### src/rtl/fetch_stage2.sv
// fetch_stage2: second fetch stage. Latches the fetch-1 bundle, predecodes its
// four slots, truncates the bundle at the first taken control transfer, and
// redirects fetch-1 when the BTB missed or mispredicted a direct target.
//
// Ports:
//   clk, reset                      clock, synchronous active-high reset
//   stall_i                         hold the latch
//   flush_i, recoverFlag_i,
//   exceptionFlag_i                 invalidate the latched bundle
//   fs1Ready_i                      incoming bundle valid
//   instructionBundle_i, pc_i       incoming bundle (slot 0 in low bits) and slot-0 PC
//   btbHit[0-3]_i, targetAddr[0-3]_i,
//   prediction[0-3]_i               per-slot BTB/predictor information
//   flagRecoverID_o, targetAddrID_o redirect fetch-1 (target 0 for a return)
//   flagCallID_o, callPCID_o        BTB-missed call and its return address
//   flagRtrID_o                     BTB-missed return, fetch-1 uses RAS checkpoint
//   fs2Ready_o, instBundle_o, pc_o  latched bundle
//   validMask_o                     per-slot valid after truncation
//   predTarget_o                    next fetch PC implied by this bundle
//
// Build option: define FS2_FALSE_HIT_REPAIR_EN to redirect a non-control slot that
// the BTB reported as a predicted-taken hit back onto the sequential path.
// Instruction encoding: each 64-bit slot carries a MIPS-format word in its low 32 bits.
module fetch_stage2 #(
    parameter int SIZE_PC            = 32,
    parameter int INSTRUCTION_BUNDLE = 256
) (
    input  logic                          clk,
    input  logic                          reset,
    input  logic                          stall_i,
    input  logic                          flush_i,
    input  logic                          recoverFlag_i,
    input  logic                          exceptionFlag_i,
    input  logic                          fs1Ready_i,
    input  logic [INSTRUCTION_BUNDLE-1:0] instructionBundle_i,
    input  logic [SIZE_PC-1:0]            pc_i,
    input  logic                          btbHit0_i,
    input  logic                          btbHit1_i,
    input  logic                          btbHit2_i,
    input  logic                          btbHit3_i,
    input  logic [SIZE_PC-1:0]            targetAddr0_i,
    input  logic [SIZE_PC-1:0]            targetAddr1_i,
    input  logic [SIZE_PC-1:0]            targetAddr2_i,
    input  logic [SIZE_PC-1:0]            targetAddr3_i,
    input  logic                          prediction0_i,
    input  logic                          prediction1_i,
    input  logic                          prediction2_i,
    input  logic                          prediction3_i,
    output logic                          flagRecoverID_o,
    output logic [SIZE_PC-1:0]            targetAddrID_o,
    output logic                          flagCallID_o,
    output logic [SIZE_PC-1:0]            callPCID_o,
    output logic                          flagRtrID_o,
    output logic                          fs2Ready_o,
    output logic [INSTRUCTION_BUNDLE-1:0] instBundle_o,
    output logic [SIZE_PC-1:0]            pc_o,
    output logic [3:0]                    validMask_o,
    output logic [SIZE_PC-1:0]            predTarget_o
);
    localparam logic [5:0] OP_SPECIAL = 6'h00, OP_REGIMM = 6'h01, OP_J = 6'h02, OP_JAL = 6'h03;
    localparam logic [5:0] OP_BEQ = 6'h04, OP_BNE = 6'h05, OP_BLEZ = 6'h06, OP_BGTZ = 6'h07;
    localparam logic [5:0] FN_JR = 6'h08, FN_JALR = 6'h09;
    localparam logic [4:0] RT_BLTZ = 5'd0, RT_BGEZ = 5'd1, REG_RA = 5'd31;

    logic                          valid_q, valid_d;
    logic [INSTRUCTION_BUNDLE-1:0] bundle_q, bundle_d;
    logic [SIZE_PC-1:0]            pc_q, pc_d;
    logic [3:0]                    hit_q, hit_d, pred_q, pred_d;
    logic [3:0][SIZE_PC-1:0]       tgt_q, tgt_d;

    logic [3:0][31:0]        w;
    logic [3:0][SIZE_PC-1:0] slot_pc, slot_tgt;
    logic [3:0]              is_jmp, is_call, is_cond, is_ret, taken, need;
    logic [1:0]              t;
    logic                    found, redirect;
    logic [3:0]              mask;
`ifdef FS2_FALSE_HIT_REPAIR_EN
    logic [3:0]              is_ctrl;
`endif

    always_comb begin
        for (int k = 0; k < 4; k++) begin
            w[k]       = bundle_q[64*k +: 32];
            slot_pc[k] = pc_q + SIZE_PC'(8 * k);
            is_jmp[k]  = w[k][31:26] == OP_J;
            is_call[k] = w[k][31:26] == OP_JAL;
            is_cond[k] = (w[k][31:26] inside {OP_BEQ, OP_BNE, OP_BLEZ, OP_BGTZ}) ||
                         (w[k][31:26] == OP_REGIMM && (w[k][20:16] == RT_BLTZ || w[k][20:16] == RT_BGEZ));
            is_ret[k]  = w[k][31:26] == OP_SPECIAL && w[k][5:0] == FN_JR && w[k][25:21] == REG_RA;
            // A return's target comes from the RAS, so only a BTB-hit target is meaningful here.
            slot_tgt[k] = (is_jmp[k] | is_call[k]) ? {slot_pc[k][31:28], w[k][25:0], 2'b00} :
                          is_cond[k] ? slot_pc[k] + 32'd8 + {{14{w[k][15]}}, w[k][15:0], 2'b00} :
                          is_ret[k]  ? (hit_q[k] ? tgt_q[k] : '0) :
                          slot_pc[k] + 32'd8;
`ifdef FS2_FALSE_HIT_REPAIR_EN
            is_ctrl[k] = is_jmp[k] | is_call[k] | is_cond[k] |
                         (w[k][31:26] == OP_SPECIAL && (w[k][5:0] == FN_JR || w[k][5:0] == FN_JALR));
            taken[k]   = is_jmp[k] | is_call[k] | is_ret[k] | (is_cond[k] & hit_q[k] & pred_q[k]) |
                         (~is_ctrl[k] & hit_q[k] & pred_q[k]);
            need[k]    = ~is_ctrl[k] | (is_ret[k] ? ~hit_q[k] : (~hit_q[k] | (tgt_q[k] != slot_tgt[k])));
`else
            taken[k]   = is_jmp[k] | is_call[k] | is_ret[k] | (is_cond[k] & hit_q[k] & pred_q[k]);
            need[k]    = is_ret[k] ? ~hit_q[k] : (~hit_q[k] | (tgt_q[k] != slot_tgt[k]));
`endif
        end
        found = 1'b0;
        t     = 2'd0;
        for (int k = 3; k >= 0; k--) begin
            if (taken[k]) begin
                found = 1'b1;
                t     = 2'(k);
            end
        end
        mask     = found ? 4'((5'd2 << t) - 5'd1) : 4'hf;
        redirect = valid_q & found & need[t];
    end

    assign flagRecoverID_o = redirect;
    assign targetAddrID_o  = (redirect && !is_ret[t]) ? slot_tgt[t] : '0;
    assign flagCallID_o    = redirect & is_call[t] & ~hit_q[t];
    assign callPCID_o      = flagCallID_o ? slot_pc[t] + 32'd8 : '0;
    assign flagRtrID_o     = redirect & is_ret[t];
    assign fs2Ready_o      = valid_q;
    assign instBundle_o    = bundle_q;
    assign pc_o            = pc_q;
    assign validMask_o     = valid_q ? mask : '0;
    assign predTarget_o    = !valid_q ? '0 : found ? slot_tgt[t] : pc_q + 32'd32;

    always_comb begin
        valid_d  = valid_q;
        bundle_d = bundle_q;
        pc_d     = pc_q;
        hit_d    = hit_q;
        pred_d   = pred_q;
        tgt_d    = tgt_q;
        if (reset) begin
            valid_d  = 1'b0;
            bundle_d = '0;
            pc_d     = '0;
            hit_d    = '0;
            pred_d   = '0;
            tgt_d    = '0;
        end else if (flush_i | recoverFlag_i | exceptionFlag_i) begin
            valid_d = 1'b0;
        end else if (!stall_i && redirect) begin
            // Fetch-1 is delivering a wrong-path bundle this cycle; drop it.
            valid_d = 1'b0;
        end else if (!stall_i) begin
            valid_d  = fs1Ready_i;
            bundle_d = instructionBundle_i;
            pc_d     = pc_i;
            hit_d    = {btbHit3_i, btbHit2_i, btbHit1_i, btbHit0_i};
            pred_d   = {prediction3_i, prediction2_i, prediction1_i, prediction0_i};
            tgt_d    = {targetAddr3_i, targetAddr2_i, targetAddr1_i, targetAddr0_i};
        end
    end

    always_ff @(posedge clk) begin
        valid_q  <= valid_d;
        bundle_q <= bundle_d;
        pc_q     <= pc_d;
        hit_q    <= hit_d;
        pred_q   <= pred_d;
        tgt_q    <= tgt_d;
    end
endmodule

### config.mk
export PLATFORM = asap7
export DESIGN_NAME = fetch_stage2
export DESIGN_NICKNAME = d
export VERILOG_FILES = /design/src/rtl/fetch_stage2.sv
export SDC_FILE = /design/constraint.sdc
export NUM_CORES = 2
export LEC_CHECK = 0
export ABC_CLOCK_PERIOD_IN_PS = 1890
export BUFFER_PORTS_ARGS = -buffer_cell BUFx2_ASAP7_75t_R
export CAP_MARGIN = 20
export CORE_MARGIN = 2
export CORE_UTILIZATION = 40
export CORNER = TC
export CTS_CLUSTER_DIAMETER = 15
export DETAILED_ROUTE_END_ITERATION = 6
export GPL_ROUTABILITY_DRIVEN = 0
export GPL_TIMING_DRIVEN = 1
export PLACE_DENSITY = 0.73
export SETUP_SLACK_MARGIN = 30.0
export SYNTH_ARGS = -nofsm -noshare
export SYNTH_HDL_FRONTEND = slang
export SYNTH_SLANG_ARGS = --single-unit
### constraint.sdc
# times in ps, capacitances in fF
create_clock -name clk -period 1890 [get_ports clk]
set_input_delay 94.5 -clock clk [delete_from_list [all_inputs] [get_ports clk]]
set_output_delay 94.5 -clock clk [all_outputs]
set_load 2 [all_outputs]
==> results.tsv <==
stage	metric	value	unit
floorplanning	top_level_ports	823	
finish	layout_commonest_cell	BUFx2	
clock_network	ctsRootBufferMaster	BUFx8	
setup_path	path_cells	OR5x1 > OR5x1 > NOR2x1 > XNOR2x2 > OR5x1 > AO21x1 > OR3x1 > OA211x2 > XOR2x2 > AO221x1 > XOR2x2 > AND3x1 > AND5x1 > OR3x1 > BUFx3 > BUFx6f > AOI21x1 > BUFx10 > AND2x2 > BUFx2	
floorplanning	dieHeight	45.1	um
grt	grt_pass1_wl	39.9	mm
clock_network	cts.sinks	425	
grt	grt_usage	0.164	
setup_path	endpoint	callPCID_o[3]	
logic_synthesis	synth_area_leaders	DFFHQNx1 (18%), AO31x2 (6.7%), OA211x2 (6.0%), XNOR2x2 (5.8%), NOR2x1 (5.4%)	
logic_synthesis	synth_area	676	um^2
clock_network	cts_setup_buffers	0	
logic_synthesis	syn_inst	5620	
timing	fmax	0.706	GHz
logic_synthesis	synth.avg_cell_area	0.120	um^2
status	violations	slew limit	
routing	vias_per_cell	10.2	
place	place_hpwl	23.4	mm
logic_synthesis	async_flop_share	0	
logic_synthesis	ys_types	54	
timing	worst_pin_slew	349	ps
timing	fin_skew	22.4	ps
timing	slew_headroom	-0.0908	
setup_path	worstSetupPathType	flop to output port	
setup_path	critPathLaunchType	flop	
timing	rsz0062_at_grt	false	
floorplanning	die_w	45.1	um
clock_network	clk_latency	120	ps
power_and_ir_drop	vdd_drop_max	0.852	mV
routing	drc_errors	0	
setup_path	cp_common_cell	OR5x1	
power_and_ir_drop	pwr_density_cell	924	mW/mm^2
routing	wire_per_inst	4.59	um
status	status	finished, violations left	
finish	fin_area	735	um^2
timing	hold_ws	11.3	ps
logic_synthesis	synth_top_area_cell	DFFHQNx1	
floorplanning	core-area	0.00167	mm^2
clock_network	cts_buffers	27	
routing	routed-via-count	66200	
setup_path	worstReg2RegEnd	instBundle_o[79]	
timing	min_period	1416	ps
floorplanning	die_area	0.00204	mm^2
timing	final-max-slew-violation-count	25	
place	place_area	711	um^2
setup_path	reg2regPathDepth	19	
finish	diodes	0	
power_and_ir_drop	design_power_total	679	uW
setup_path	timing.rr.start	pc_o[6]	
clock_network	path_clk_slew	18	ps
finish	num-fill-cells	8167	
setup_path	crit_path_start	pc_o[6]	
power_and_ir_drop	p_leak	0.760	uW
timing	final-setup-viol-count	0	
place	placedCellCount	6328	
timing	setup-tns-final	0	ps
job	cap_violations	0	
grt	grt_max_degree	204	
setup_path	required	1796	ps
logic_synthesis	synth.top_cell.area_share	0.183	
routing	drt_first_iter_violations	2197	
finish	stdcell_count	6520	
logic_synthesis	ys_warn_count	1	
finish	mostFrequentLayoutCells	BUFx2 (964), DFFHQNx1 (422), NOR2x1 (416)	
setup_path	slowest_stage	OR5x1	
setup_path	r2r_slack	555	ps
logic_synthesis	synth-seq-cells	425	
finish	nNetsFinal	6565	
logic_synthesis	yosysSeqAreaShare	0.183	
routing	finalWirelength	29.9	mm
clock_network	cts_buffer_depth	3	
setup_path	crit_arrival	1321	ps
logic_synthesis	syn-num-nets	6060	
floorplanning	start_util	0.404	
timing	period_share	0.749	
finish	synthToLayoutAreaGrowth	8.76	%
logic_synthesis	ys.flop_type	DFFHQNx1	
clock_network	htreeDepth	1	
finish	drive_gt1_frac	0.461	
grt	grt_overflow	0	
routing	firstDrtPassIters	6	
setup_path	crit_path_max_incr_delay	129	ps
timing	hold_viol_final	0	
clock_network	cts_tree	built	
place	portBuffers	822	
setup_path	cp_max_fo	95	
setup_path	end_kind	output port	
worst_hold_path	hp-class	primary input to flop	
routing	postRouteAntennaNets	0	
floorplanning	rows	151	
grt	grt_pass1_vias	54700	
==> power by group <==
part,switching (uW),internal [uW]
logic,89.8,80.1
registers,10.5,276
clock network,112,110
==> critical path, delay by kind of cell (launching register included) <==
kind / cells / cell delay [ps]
and+or+nand+nor: 9 / 518
buffers and inverters: 4 / 206
AOI/OAI and AO/OA: 4 / 189
DFF: 1 / 120
xor gates and xnor gates: 3 / 115
==> metal layers <==
metal | share of wire | routed length (um) | GRT usage
M2 | 0.29 | 8680 | 0.324
M3 | 0.41 | 12300 | 0.288
M4 | 0.22 | 6460 | 0.128
M5 | 0.073 | 2190 | 0.0688
M6 | 0.0060 | 180 | 0.00465
M7 | 0.0022 | 66 | 0.00318
==> stage by stage <==
step / util / setup slack, ps
floorplan: - / 903
global placement: 0.425 / 613
detailed placement: 0.425 / 609
CTS: 0.438 / 489
global route: 0.440 / 454
finish: 0.440 / 474
==> kinds of logic after synthesis <==
logic type	Yosys count	share of synthesized area
simple gates	2052	0.295
compound gates	1830	0.348
buf+inv	961	0.0905
flops	425	0.183
xor+xnor	309	0.0734
fa+ha+maj	43	0.00932
==> repair_timing <==
action                                  4_1_cts  5_1_grt
endpoints found under the setup margin        0        0
hold buffers                                141        0
resized for setup                             0        0
hold endpoints to repair                    141        0
==> state kept, by name (all words and copies together) (netlist names) <==
name,cells
pc_o,32
pred_q,4
instBundle_o,256
tgt_q,128
hit_q,4
fs2Ready_o,1
==> worst min-delay path by stage <==
stage | cells past startpoint | from | to
floorplan | 2 | pred_q[3] | pred_q[3]
finish | 2 | instructionBundle_i[82] | instBundle_o[82]
detailed placement | 2 | pred_q[3] | pred_q[3]
CTS | 2 | instructionBundle_i[170] | instBundle_o[170]
global route | 2 | instructionBundle_i[170] | instBundle_o[170]
global placement | 2 | pred_q[3] | pred_q[3]
==> final cells by class <==
type,instances,area [um^2],share of cell area
Clock inverter,11,2.67,0.00363
Timing Repair Buffer,1045,80.0,0.109
Sequential cell,425,124,0.169
Tap cell,378,11.0,0.0150
Inverter,392,17.2,0.0235
Multi-Input combinational cell,4234,491,0.668
Clock buffer,35,9.39,0.0128
==> synthesized netlist by cell type (24+ instances only) <==
cell type  instances
AND2x2           223
AND3x1           173
AND4x1            79
AND5x1           300
AO21x1           324
AO21x2           207
AO221x1           64
AO22x1            24
AO31x2           194
AO32x1            55
AOI211x1          41
AOI21x1           89
AOI22x1           26
BUFx2            453
BUFx3            100
DFFHQNx1         425
INVx1            388
MAJx2             34
NAND2x1          244
NAND3x1           38
NOR2x1           416
NOR3x1            49
OA211x2          350
OA21x2           199
OA31x2            29
OAI21x1          112
OAI22x1           30
OR2x2            109
OR3x1            261
OR4x1            103
OR5x1             49
XNOR2x2          244
XOR2x2            60
Power figures use the tool's default switching activity.
